$ cat config.mk
export PLATFORM = asap7
export DESIGN_NAME = data_mem_arbiter_flat
export DESIGN_NICKNAME = d
export VERILOG_FILES = /design/src/rtl/data_mem_arbiter_pkg.sv /design/src/rtl/data_mem_arbiter_if.sv /design/src/rtl/data_mem_arbiter_rr_arb2.sv /design/src/rtl/data_mem_arbiter.sv /design/src/flat_wrapper.sv
export SDC_FILE = /design/constraint.sdc
export NUM_CORES = 1
export LEC_CHECK = 0
export BUFFER_PORTS_ARGS = -buffer_cell BUFx2_ASAP7_75t_R
export CORE_ASPECT_RATIO = 1.1
export CORE_MARGIN = 1
export CORE_UTILIZATION = 44
export CORNER = TC
export DETAILED_ROUTE_END_ITERATION = 8
export HOLD_SLACK_MARGIN = 8.0
export PLACE_DENSITY_LB_ADDON = 0.15
export SYNTH_ARGS = -nofsm -noshare
export SYNTH_HDL_FRONTEND = slang
export SYNTH_HIERARCHICAL = 1
export SYNTH_MINIMUM_KEEP_SIZE = 0
export SYNTH_SLANG_ARGS = --single-unit
$ cat constraint.sdc
# times in ps, capacitances in fF
create_clock -name clock -period 220 [get_ports clock]
set_input_delay 22 -clock clock [delete_from_list [all_inputs] [get_ports clock]]
set_output_delay 22 -clock clock [all_outputs]
set_load 3 [all_outputs]
$ cat src/rtl/data_mem_arbiter_pkg.sv
// Shared types and constants for the data memory arbiter.
// State encoding, requester IDs and default bus widths.
package dmem_arb_pkg;

  localparam int DEF_ADDR_W = 5;
  localparam int DEF_DATA_W = 8;

  typedef enum logic [1:0] {
    IDLE   = 2'd0,
    ACCESS = 2'd1,
    DONE   = 2'd2
  } state_t;

  localparam logic REQ_A = 1'b0;
  localparam logic REQ_B = 1'b1;

endpackage

$ cat src/rtl/data_mem_arbiter_if.sv
// Requester A/B and memory bus bundle for data_mem_arbiter.
// master: requesters + memory side; slave: the arbiter.
interface data_mem_arbiter_if
  import dmem_arb_pkg::*;
#(
  parameter int ADDR_W = DEF_ADDR_W,
  parameter int DATA_W = DEF_DATA_W
);

  logic              a_req;
  logic              a_we;
  logic [ADDR_W-1:0] a_addr;
  logic [DATA_W-1:0] a_wdata;
  logic              a_gnt;
  logic              a_done;
  logic [DATA_W-1:0] a_rdata;

  logic              b_req;
  logic              b_we;
  logic [ADDR_W-1:0] b_addr;
  logic [DATA_W-1:0] b_wdata;
  logic              b_gnt;
  logic              b_done;
  logic [DATA_W-1:0] b_rdata;

  logic              mem_en;
  logic [ADDR_W-1:0] mem_addr;
  logic [DATA_W-1:0] mem_wdata;
  logic [DATA_W-1:0] mem_rdata;
  logic              busy;

  modport master (
    output a_req, a_we, a_addr, a_wdata,
    output b_req, b_we, b_addr, b_wdata,
    output mem_rdata,
    input  a_gnt, a_done, a_rdata,
    input  b_gnt, b_done, b_rdata,
    input  mem_en, mem_addr, mem_wdata, busy
  );

  modport slave (
    input  a_req, a_we, a_addr, a_wdata,
    input  b_req, b_we, b_addr, b_wdata,
    input  mem_rdata,
    output a_gnt, a_done, a_rdata,
    output b_gnt, b_done, b_rdata,
    output mem_en, mem_addr, mem_wdata, busy
  );

endinterface

$ cat src/rtl/data_mem_arbiter_rr_arb2.sv
// Two-way round-robin pick with fixed-priority bypass.
// Ports: req_a/req_b, ptr in; win (ID), ptr_nxt out.
module rr_arb2
  import dmem_arb_pkg::*;
#(
  parameter bit RR_EN = 1'b1
) (
  input  logic req_a,
  input  logic req_b,
  input  logic ptr,
  output logic win,
  output logic ptr_nxt
);

  always_comb begin
    win     = REQ_A;
    ptr_nxt = ptr;
    unique case (1'b1)
      (req_a && req_b): begin
        if (RR_EN) begin
          // holder wins, pointer hands over
          win     = ptr;
          ptr_nxt = ~ptr;
        end else begin
          win = REQ_A;
        end
      end
      (req_a && !req_b): win = REQ_A;
      (!req_a && req_b): win = REQ_B;
      default:           win = REQ_A;
    endcase
  end

endmodule

$ cat src/rtl/data_mem_arbiter.sv
// Two-port arbiter/sequencer for the 32x8 data memory.
// Ports: clock, reset (async, active-low), bus (slave modport).
module data_mem_arbiter
  import dmem_arb_pkg::*;
#(
  parameter int ADDR_W = DEF_ADDR_W,
  parameter int DATA_W = DEF_DATA_W,
  parameter bit RR_EN  = 1'b1
) (
  input logic              clock,
  input logic              reset,
  data_mem_arbiter_if.slave bus
);

  state_t state;
  state_t state_nxt;

  logic              id;
  logic              we_q;
  logic              ptr;
  logic              win;
  logic              ptr_nxt;
  logic              any_req;
  logic              in_acc;
  logic              in_done;
  logic [ADDR_W-1:0] addr_q;
  logic [DATA_W-1:0] wdata_q;
  logic [DATA_W-1:0] a_rd_q;
  logic [DATA_W-1:0] b_rd_q;

  assign any_req = bus.a_req || bus.b_req;

  rr_arb2 #(
    .RR_EN(RR_EN)
  ) u_arb (
    .req_a  (bus.a_req),
    .req_b  (bus.b_req),
    .ptr    (ptr),
    .win    (win),
    .ptr_nxt(ptr_nxt)
  );

  always_ff @(posedge clock or negedge reset) begin
    if (!reset) begin
      state <= IDLE;
    end else begin
      state <= state_nxt;
    end
  end

  always_comb begin
    state_nxt = state;
    unique case (state)
      IDLE:    if (any_req) state_nxt = ACCESS;
      ACCESS:  state_nxt = DONE;
      DONE:    state_nxt = IDLE;
      default: state_nxt = IDLE;
    endcase
  end

  always_ff @(posedge clock or negedge reset) begin
    if (!reset) begin
      id      <= REQ_A;
      we_q    <= 1'b0;
      ptr     <= REQ_A;
      addr_q  <= '0;
      wdata_q <= '0;
      a_rd_q  <= '0;
      b_rd_q  <= '0;
    end else begin
      if (state == IDLE && any_req) begin
        id      <= win;
        ptr     <= ptr_nxt;
        we_q    <= (win == REQ_B) ? bus.b_we : bus.a_we;
        addr_q  <= (win == REQ_B) ? bus.b_addr : bus.a_addr;
        wdata_q <= (win == REQ_B) ? bus.b_wdata : bus.a_wdata;
      end
      // read-before-write: old contents captured at the write edge
      if (state == ACCESS) begin
        if (id == REQ_B) b_rd_q <= bus.mem_rdata;
        else             a_rd_q <= bus.mem_rdata;
      end
    end
  end

  assign in_acc  = (state == ACCESS);
  assign in_done = (state == DONE);

  assign bus.a_gnt     = in_acc && (id == REQ_A);
  assign bus.b_gnt     = in_acc && (id == REQ_B);
  assign bus.a_done    = in_done && (id == REQ_A);
  assign bus.b_done    = in_done && (id == REQ_B);
  assign bus.a_rdata   = a_rd_q;
  assign bus.b_rdata   = b_rd_q;
  assign bus.mem_en    = in_acc && we_q;
  assign bus.mem_addr  = addr_q;
  assign bus.mem_wdata = wdata_q;
  assign bus.busy      = in_acc || in_done;

endmodule

$ cat src/flat_wrapper.sv
// flat-port wrapper written by rule: the top's interface ports become plain ports
module data_mem_arbiter_flat import dmem_arb_pkg::*;
#(
  parameter int ADDR_W = DEF_ADDR_W,
  parameter int DATA_W = DEF_DATA_W,
  parameter bit RR_EN  = 1'b1
)
  (clock, reset, bus_a_req, bus_a_we, bus_a_addr, bus_a_wdata, bus_b_req, bus_b_we, bus_b_addr, bus_b_wdata, bus_mem_rdata, bus_a_gnt, bus_a_done, bus_a_rdata, bus_b_gnt, bus_b_done, bus_b_rdata, bus_mem_en, bus_mem_addr, bus_mem_wdata, bus_busy);
  data_mem_arbiter_if #(.ADDR_W(ADDR_W), .DATA_W(DATA_W)) bus_i ();
  input logic clock;
  input logic reset;
  input wire logic [$bits(bus_i.a_req)-1:0] bus_a_req;
  input wire logic [$bits(bus_i.a_we)-1:0] bus_a_we;
  input wire logic [$bits(bus_i.a_addr)-1:0] bus_a_addr;
  input wire logic [$bits(bus_i.a_wdata)-1:0] bus_a_wdata;
  input wire logic [$bits(bus_i.b_req)-1:0] bus_b_req;
  input wire logic [$bits(bus_i.b_we)-1:0] bus_b_we;
  input wire logic [$bits(bus_i.b_addr)-1:0] bus_b_addr;
  input wire logic [$bits(bus_i.b_wdata)-1:0] bus_b_wdata;
  input wire logic [$bits(bus_i.mem_rdata)-1:0] bus_mem_rdata;
  output wire logic [$bits(bus_i.a_gnt)-1:0] bus_a_gnt;
  output wire logic [$bits(bus_i.a_done)-1:0] bus_a_done;
  output wire logic [$bits(bus_i.a_rdata)-1:0] bus_a_rdata;
  output wire logic [$bits(bus_i.b_gnt)-1:0] bus_b_gnt;
  output wire logic [$bits(bus_i.b_done)-1:0] bus_b_done;
  output wire logic [$bits(bus_i.b_rdata)-1:0] bus_b_rdata;
  output wire logic [$bits(bus_i.mem_en)-1:0] bus_mem_en;
  output wire logic [$bits(bus_i.mem_addr)-1:0] bus_mem_addr;
  output wire logic [$bits(bus_i.mem_wdata)-1:0] bus_mem_wdata;
  output wire logic [$bits(bus_i.busy)-1:0] bus_busy;
  assign bus_i.a_req = bus_a_req;
  assign bus_i.a_we = bus_a_we;
  assign bus_i.a_addr = bus_a_addr;
  assign bus_i.a_wdata = bus_a_wdata;
  assign bus_i.b_req = bus_b_req;
  assign bus_i.b_we = bus_b_we;
  assign bus_i.b_addr = bus_b_addr;
  assign bus_i.b_wdata = bus_b_wdata;
  assign bus_i.mem_rdata = bus_mem_rdata;
  assign bus_a_gnt = bus_i.a_gnt;
  assign bus_a_done = bus_i.a_done;
  assign bus_a_rdata = bus_i.a_rdata;
  assign bus_b_gnt = bus_i.b_gnt;
  assign bus_b_done = bus_i.b_done;
  assign bus_b_rdata = bus_i.b_rdata;
  assign bus_mem_en = bus_i.mem_en;
  assign bus_mem_addr = bus_i.mem_addr;
  assign bus_mem_wdata = bus_i.mem_wdata;
  assign bus_busy = bus_i.busy;
  data_mem_arbiter #(.ADDR_W(ADDR_W), .DATA_W(DATA_W), .RR_EN(RR_EN)) u_core (.clock(clock), .reset(reset), .bus(bus_i));
endmodule
==> metrics.md, run 1 <==
| Metric | Value |
|---|---|
| WP depth | `4` |
| Worst r2r path cells | `6` |
| Crit path launch type | `register` |
| Worst-margin pin slew | `about 150 ps` |
| CP Class | `reg -> out` |
| Family with the most delay on the worst path | `flip-flops` |
| Detailed Route Iter0 Violations | `23` |
| P per Cell Area | `28300 nW/um2` |
| Minimum clock period | `around 230 ps` |
| Flops & latches, synth | `34` |
| Switching share of power | `between 30% and 40%` |
| Gr ovfl total | `0` |
| Status | `finished, violations left` |
| Vias per inst | `roughly 5.5` |
| Port bufs | `74` |
| FMAX | `~4.3 GHz` |
| Failing checks | `setup timing` |
| Synth async-reset ratio | `100%` |
| Post-DR wirelength/cell | `approximately 1.4 um` |
| Antenna-violating nets left | `0` |
| Most area-consuming cells after synthesis | `DFFASRHQNx1 (50%), INVx1 (8.1%), AOI21x1 (6.3%)` |
| Share of cells above drive strength 1 | `about half` |
| Most common cell after layout, fill and taps aside | `BUFx2` |
| Area after DPL | `approximately 34 um2` |
| CP max stage delay | `just under 70 ps` |
| Core area | `approximately 57 um2` |
| GPL Wtd Cong | `0.523` |
| Register area share after synthesis | `approximately 50%` |
| Final Net Count | `390` |
| Post-synth top area cell | `DFFASRHQNx1` |
| Netlist Area Pre-Place | `roughly 26 um2` |
| Cells along the critical path | `BUFx6f, OR3x1, INVx1, BUFx3` |
| Clock Sinks | `34` |
| Crit path DAT | `between 200 and 250 ps` |
| Setup crit end kind | `output port` |
| H-tree levels | `2` |
| Distinct cells, synth | `24` |
| Clk pwr share | `under 10%` |
| Num CTS Buffers | `5` |
| Max-slew violations | `0` |
| Area Growth Syn to Fin | `50.7%` |
| Pleak | `27.9 nW` |
| Worst slew margin | `between 50% and 60%` |
| P_sw | `around 0.00044 W` |
| Root buffer cell | `BUFx2` |
| I/O pins | `75` |
| Vias in the first global route | `2162` |
| Cells after synthesis | `190` |
| Cell Rows | `29` |
| Combinational power share | `between 50% and 60%` |
| Worst VDD drop | `~5.4 mV` |
| Data required, critical path | `between 150 and 200 ps` |
| Int Power | `0.000663 W` |
| Tot GR Track Use | `7.91%` |
| Final Hold Vio Count | `0` |
| Synth warnings | `34` |
| Die area | `slightly above 90 um2` |
| Max_cap viols | `0` |
| Most used flip-flop cell after synthesis | `DFFASRHQNx1` |
| Clock Path Buffers | `2` |
| Post-route DRC | `0` |
| Dpl hpwl | `roughly 400 um` |
| Clock transition at the registers of the reported paths | `32 ps` |
| Pre-CTS setup slack | `-3.62 ps` |
| First drt pass iteration count | `4` |
| Finish-stage setup viols | `22` |
| Setup Skew | `roughly 5 ps` |
| Post-route setup slack | `-13.2 ps` |
| Design area | `between 30 and 40 um2` |
| Most frequent cells in the layout | `BUFx2 (113), INVx1 (47), DFFASRHQNx1 (34), TIEHIx1 (34), BUFx3 (20)` |
| CTS tree | `built` |
| Routed wire length | `~580 um` |
| Top-area cell type share of the netlist area | `about 50%` |
| Worst-Skew Late Latency | `a little over 50 ps` |
| Worst path bufs/invs | `3` |
| Die width | `about 9.3 um` |
| RSZ-0062 raised after global routing | `true` |
| Routed via count | `between 2000 and 2500` |
| Initial core utilization | `between 40 and 50%` |
| Mean Syn Cell Area | `roughly 0.14 um2` |
| CP max FO | `4` |
| Fin crit share | `106%` |
| Largest net degree at the start of global routing | `35` |
| Die Height | `10.0 um` |
| Worst path slowest cell | `DFFASRHQNx1` |
| First-pass GRT wire length | `~940 um` |
| Sequential share of power | `33.4%` |
| Antenna Cells | `0` |
| Hold Path Class | `in -> async` |
-- synth_stat cells (2+ instances only) --
| cell type | count |
|---|---|
| AND3x1 | 4 |
| OA21x2 | 9 |
| AND2x2 | 3 |
| AND4x1 | 8 |
| INVx1 | 48 |
| AO21x1 | 8 |
| OR3x1 | 2 |
| INVx2 | 2 |
| OA211x2 | 14 |
| AO21x2 | 2 |
| BUFx2 | 11 |
| DFFASRHQNx1 | 34 |
| NAND2x1 | 14 |
| AOI21x1 | 14 |
| OR4x1 | 8 |
-- metrics by stage --
step	setup TNS (ps)	std cells	power [W]	hold WS, ps	util [%]
final	-108	408	0.00110	7.62	68.7
after floorplan	-30.1	223	0.000801	0.837	-
after global routing	-261	408	0.00114	12.3	68.7
after CTS	-91.5	403	0.00109	8.95	68.0
after detailed placement	-21.9	351	0.000942	52.9	60.0
after global placement	0	351	0.000936	52.6	60.0
-- repair_timing --
action | 4_1_cts | 5_1_grt
hold buffers | 36 | 1
setup endpoints to repair | 15 | 22
hold endpoints to repair | 56 | 1
pin swaps | 5 | 1
cloned | 2 | 0
setup buffers | 7 | 4
resized for setup | 21 | 1
-- path summary, 6_finish.rpt --
check	from	end	slack, ps
min in group clock	bus_a_wdata[3]	u_core/bus.mem_wdata[3]$_DFFE_PN0P_	20
max reg2reg	u_core/state[1]$_DFFE_PN0P_	u_core/ptr$_DFFE_PN0P_	-5
max in group asynchronous	reset	u_core/bus.a_rdata[3]$_DFFE_PN0P_	177
min	reset	u_core/bus.mem_addr[3]$_DFFE_PN0P_	8
min reg2reg	u_core/bus.mem_addr[1]$_DFFE_PN0P_	u_core/bus.mem_addr[1]$_DFFE_PN0P_	57
max	u_core/state[0]$_DFFE_PN0P_	bus_a_gnt	-13
-- power by group through the flow --
stage	Clock [W]	Sequential, W	Combinational (W)
6_report	0.0000892	0.000368	0.000645
5_1_grt	0.0000944	0.000374	0.000675
3_3_place_gp	0	0.000373	0.000563
3_5_place_dp	0	0.000374	0.000568
4_1_cts	0.0000892	0.000369	0.000636
2_1_floorplan	0	0.000369	0.000431
-- flip-flops by register name (all words and copies together) (netlist names) --
register / flops
u_core/bus.a_rdata: 8
u_core/bus.b_rdata: 8
u_core/bus.mem_addr: 5
u_core/bus.mem_wdata: 8
u_core/id: 1
u_core/ptr: 1
u_core/state: 2
u_core/we_q: 1
-- layer usage --
| layer | wire length [um] | part of all wire (%) | global-route usage [%] | up-vias |
|---|---|---|---|---|
| M6 | 0 | 0 | 0 | 0 |
| M4 | 56 | 9.6 | 3.84 | 40 |
| M2 | 200 | 34 | 14.7 | 1181 |
| M3 | 292 | 50 | 16.7 | 133 |
| M1 | - | - | - | 885 |
| M7 | 0 | 0 | 0 | - |
| M5 | 32 | 5.5 | 3.45 | 0 |
-- area by class of cell --
class	count	area [um2]
repair inverters	1	0.0729
multi-input cells	90	9.43
fillers	325	17.7
tie cells	34	1.49
flip-flops and latches	34	12.9
clock buffers	7	0.510
repair buffers	133	10.5
well taps	58	1.69
inverters	51	2.36
-- kinds of logic after synthesis --
logic type | Yosys count | share of synthesized area (%)
AOI/OAI and AO/OA | 47 | 19.7
xor gates and xnor gates | 2 | 1.30
buffers and inverters | 65 | 13.9
DFF | 34 | 49.9
other | 1 | 0.169
and+or+nand+nor | 41 | 15.0
Note: power is estimated with default switching activity, not from simulation.
==> inputs of run 2 (changes only) <==
==> constraint.sdc (replaced) <==
# times in ps, capacitances in fF
create_clock -name clock -period 275 [get_ports clock]
set_input_delay 27.5 -clock clock [delete_from_list [all_inputs] [get_ports clock]]
set_output_delay 27.5 -clock clock [all_outputs]
set_load 3 [all_outputs]
==> run 2 against run 1 <==
Effect of this change: the flow now finishes without violations; count of clock-buffer cells in the layout up 1; total power down 23%; non-clock buffer count down 28; core utilization down 4.6 points; die area unchanged; sequential share of layout area up 2.4 points; design area down 6.7%; critical path depth down 1; combinational power down 30%.
==> metrics.md, run 2 (synthesis results as in run 1) <==
| Metric | Value |
|---|---|
| H-tree levels | `2 (unchanged)` |
| Port bufs | `74 (unchanged)` |
| Status | `finished clean (was finished, violations left)` |
| Vias per inst | `5.49 (about the same)` |
| Clock Sinks | `34 (unchanged)` |
| Dpl hpwl | `411 um (was 398 um)` |
| Clock Path Buffers | `2 (unchanged)` |
| Initial core utilization | `45.6% (unchanged)` |
| CP Class | `reg -> out (unchanged)` |
| Gr ovfl total | `0 (unchanged)` |
| Final Hold Vio Count | `0 (unchanged)` |
| Routed via count | `2087 (was 2239)` |
| CP max FO | `12 (was 4)` |
| Post-DR wirelength/cell | `1.45 um (was 1.42 um)` |
| Antenna Cells | `0 (unchanged)` |
| Pre-CTS setup slack | `38.9 ps (was -3.62 ps)` |
| Finish-stage setup viols | `0 (was 22)` |
| R2R setup slack | `20 ps (was -5 ps)` |
| Minimum clock period | `about 260 ps` |
| Switching share of power | `40.1% (was 39.8%)` |
| First drt pass iteration count | `3 (was 4)` |
| Crit path launch type | `register (unchanged)` |
| GPL Wtd Cong | `0.537 (was 0.523)` |
| Setup crit end kind | `output port (unchanged)` |
| CTS tree | `built (unchanged)` |
| Crit path DAT | `230 ps (was 211 ps)` |
| Tot GR Track Use | `7.44% (was 7.91%)` |
| First-pass GRT wire length | `881 um (was 938 um)` |
| Sequential share of power | `34.8% (was 33.4%)` |
| Max_cap viols | `0 (unchanged)` |
| WHS Endpoint | `u_core/bus.mem_wdata[3]$_DFFE_PN0P_` |
| Placed Cells | `348 (was 351)` |
| Worst-Skew Late Latency | `51 ps (was 52 ps)` |
| RSZ-0062 raised after global routing | `false (was true)` |
| Clk pwr share | `11.6% (was 8.1%)` |
| M3 Use GR | `14.6% (was 16.7%)` |
| I/O pins | `75 (unchanged)` |
| Worst r2r path cells | `7 (was 6)` |
| Fin crit share | `between 90 and 100%` |
| Final std cells w/o fill | `380 (was 408)` |
| Post-route setup slack | `17.4 ps (was -13.2 ps)` |
| Root buffer cell | `BUFx2 (unchanged)` |
| Most frequent cells in the layout | `BUFx2 (104), INVx1 (48), DFFASRHQNx1 (34), TIEHIx1 (34) (was BUFx2 (113), INVx1 (47), DFFASRHQNx1 (34), TIEHIx1 (34), BUFx3 (20))` |
| Int Power | `0.000505 W (was 0.000663 W)` |
| Detailed Route Iter0 Violations | `24 (was 23)` |
| Final total power | `0.000844 W (was 0.00110 W)` |
| Worst r2r src | `u_core/ptr$_DFFE_PN0P_ (was u_core/state[1]$_DFFE_PN0P_)` |
| Pleak | `24.3 nW (was 27.9 nW)` |
| Data required, critical path | `248 ps (was 198 ps)` |
| Min-delay src | `bus_b_wdata[3]` |
| Die width | `9.31 um (unchanged)` |
| Worst slew margin | `52.6% (was 53.4%)` |
| Post-route DRC | `0 (unchanged)` |
| Num CTS Buffers | `5 (unchanged)` |
| GR M4 Demand/Resource | `3.84% (unchanged)` |
| P_sw | `0.000338 W (was 0.000439 W)` |
| Setup TNS | `0 ps (was -108 ps)` |
| Vias in the first global route | `1975 (was 2162)` |
| Most common cell after layout, fill and taps aside | `BUFx2 (unchanged)` |
| Routed wire length | `552 um (was 581 um)` |
| Clock transition at the registers of the reported paths | `33 ps (was 32 ps)` |
| Share of cells above drive strength 1 | `45.7% (was 50.6%)` |
| Hold path depth | `4` |
| FMAX | `3.88 GHz` |
| Max-slew violations | `0 (unchanged)` |
| Worst-margin pin slew | `152 ps (was 149 ps)` |
| GR peak layer | `M2 (was M3)` |
| GR Layer Usage M2 | `14.8% (was 14.7%)` |
| Die Height | `10.0 um (unchanged)` |
| Combinational power share | `53.6% (was 58.5%)` |
| Cell Rows | `29 (unchanged)` |
| Setup Skew | `4.59 ps (was 5.04 ps)` |
| Worst VDD drop | `4.21 mV (was 5.38 mV)` |
| Largest net degree at the start of global routing | `35 (unchanged)` |
| Final Net Count | `361 (was 390)` |
| Antenna-violating nets left | `0 (unchanged)` |
| Die area | `93.4 um2 (unchanged)` |
| R2R Path End | `u_core/bus.mem_wdata[4]$_DFFE_PN0P_ (was u_core/ptr$_DFFE_PN0P_)` |
| Core area | `56.7 um2 (unchanged)` |
| P per Cell Area | `23200 nW/um2 (was 28300 nW/um2)` |
| Area Growth Syn to Fin | `40.6% (was 50.7%)` |
| Hold Path Class | `in -> reg (was in -> async)` |
| Fill count | `356 (was 325)` |
==> run 2: changes by cell type in the layout (fill, tap and decap cells not counted), sizes merged <==
cell  delta
BUF     -27
INV      -1
==> run 2: layout make-up <==
| type | count | area (um2) | share of cell area, % |
|---|---|---|---|
| multi-input combinational | 90 | 9.32 | 25.7 |
| sequential | 34 | 12.9 | 35.5 |
| tap | 58 | 1.69 | 4.66 |
| tie | 34 | 1.49 | 4.09 |
| inverter | 51 | 2.30 | 6.34 |
| timing repair buffer | 105 | 7.81 | 21.5 |
| clock buffer | 8 | 0.816 | 2.25 |
==> run 2: metrics by stage <==
step                hold slack [ps]  cell area, um2  utilization (%)
finish                         10.0            36.3             64.1
CTS                            8.02            35.2             62.1
floorplan                      6.34            27.3                -
detailed placement             57.8            33.7             59.5
global route                   8.24            36.3             64.1
global placement               57.9            33.7             59.5
==> run 2: power groups by stage <==
stage | clock [W] | sequential (W) | combinational, W
2_1_floorplan | 0 | 0.000296 | 0.000343
3_3_place_gp | 0 | 0.000299 | 0.000442
3_5_place_dp | 0 | 0.000299 | 0.000447
4_1_cts | 0.0000984 | 0.000294 | 0.000449
5_1_grt | 0.000103 | 0.000299 | 0.000476
6_report | 0.0000975 | 0.000294 | 0.000452
==> run 2: worst max-delay path: stages, from the launching register on <==
cell and delay (ps):
DFFASRHQNx1 67, BUFx3 33, AND3x2 46, BUFx2 31
==> run 2: metal layers <==
metal,wire [um],up-vias
M7,0,-
M6,0,0
M5,34,0
M4,49,41
M3,273,117
M2,195,1101
M1,-,828
==> run 2: what timing repair did <==
item,in CTS,in global routing
gates resized for setup,0,1
endpoints found under the hold margin,42,13
setup buffers,0,0
hold buffers,9,15
endpoints found under the setup margin,0,1
==> run 2: worst max path at each step <==
stage / from / to / slack [ps]
2_1_floorplan: u_core/ptr$_DFFE_PN0P_ / u_core/bus.mem_addr[0]$_DFFE_PN0P_ / 40
3_3_place_gp: u_core/ptr$_DFFE_PN0P_ / u_core/bus.mem_wdata[6]$_DFFE_PN0P_ / 42
3_5_place_dp: u_core/ptr$_DFFE_PN0P_ / u_core/bus.mem_wdata[6]$_DFFE_PN0P_ / 39
4_1_cts: u_core/state[1]$_DFFE_PN0P_ / bus_b_gnt / 4
5_1_grt: u_core/state[1]$_DFFE_PN0P_ / bus_b_gnt / 8
6_report: u_core/state[1]$_DFFE_PN0P_ / bus_b_gnt / 17
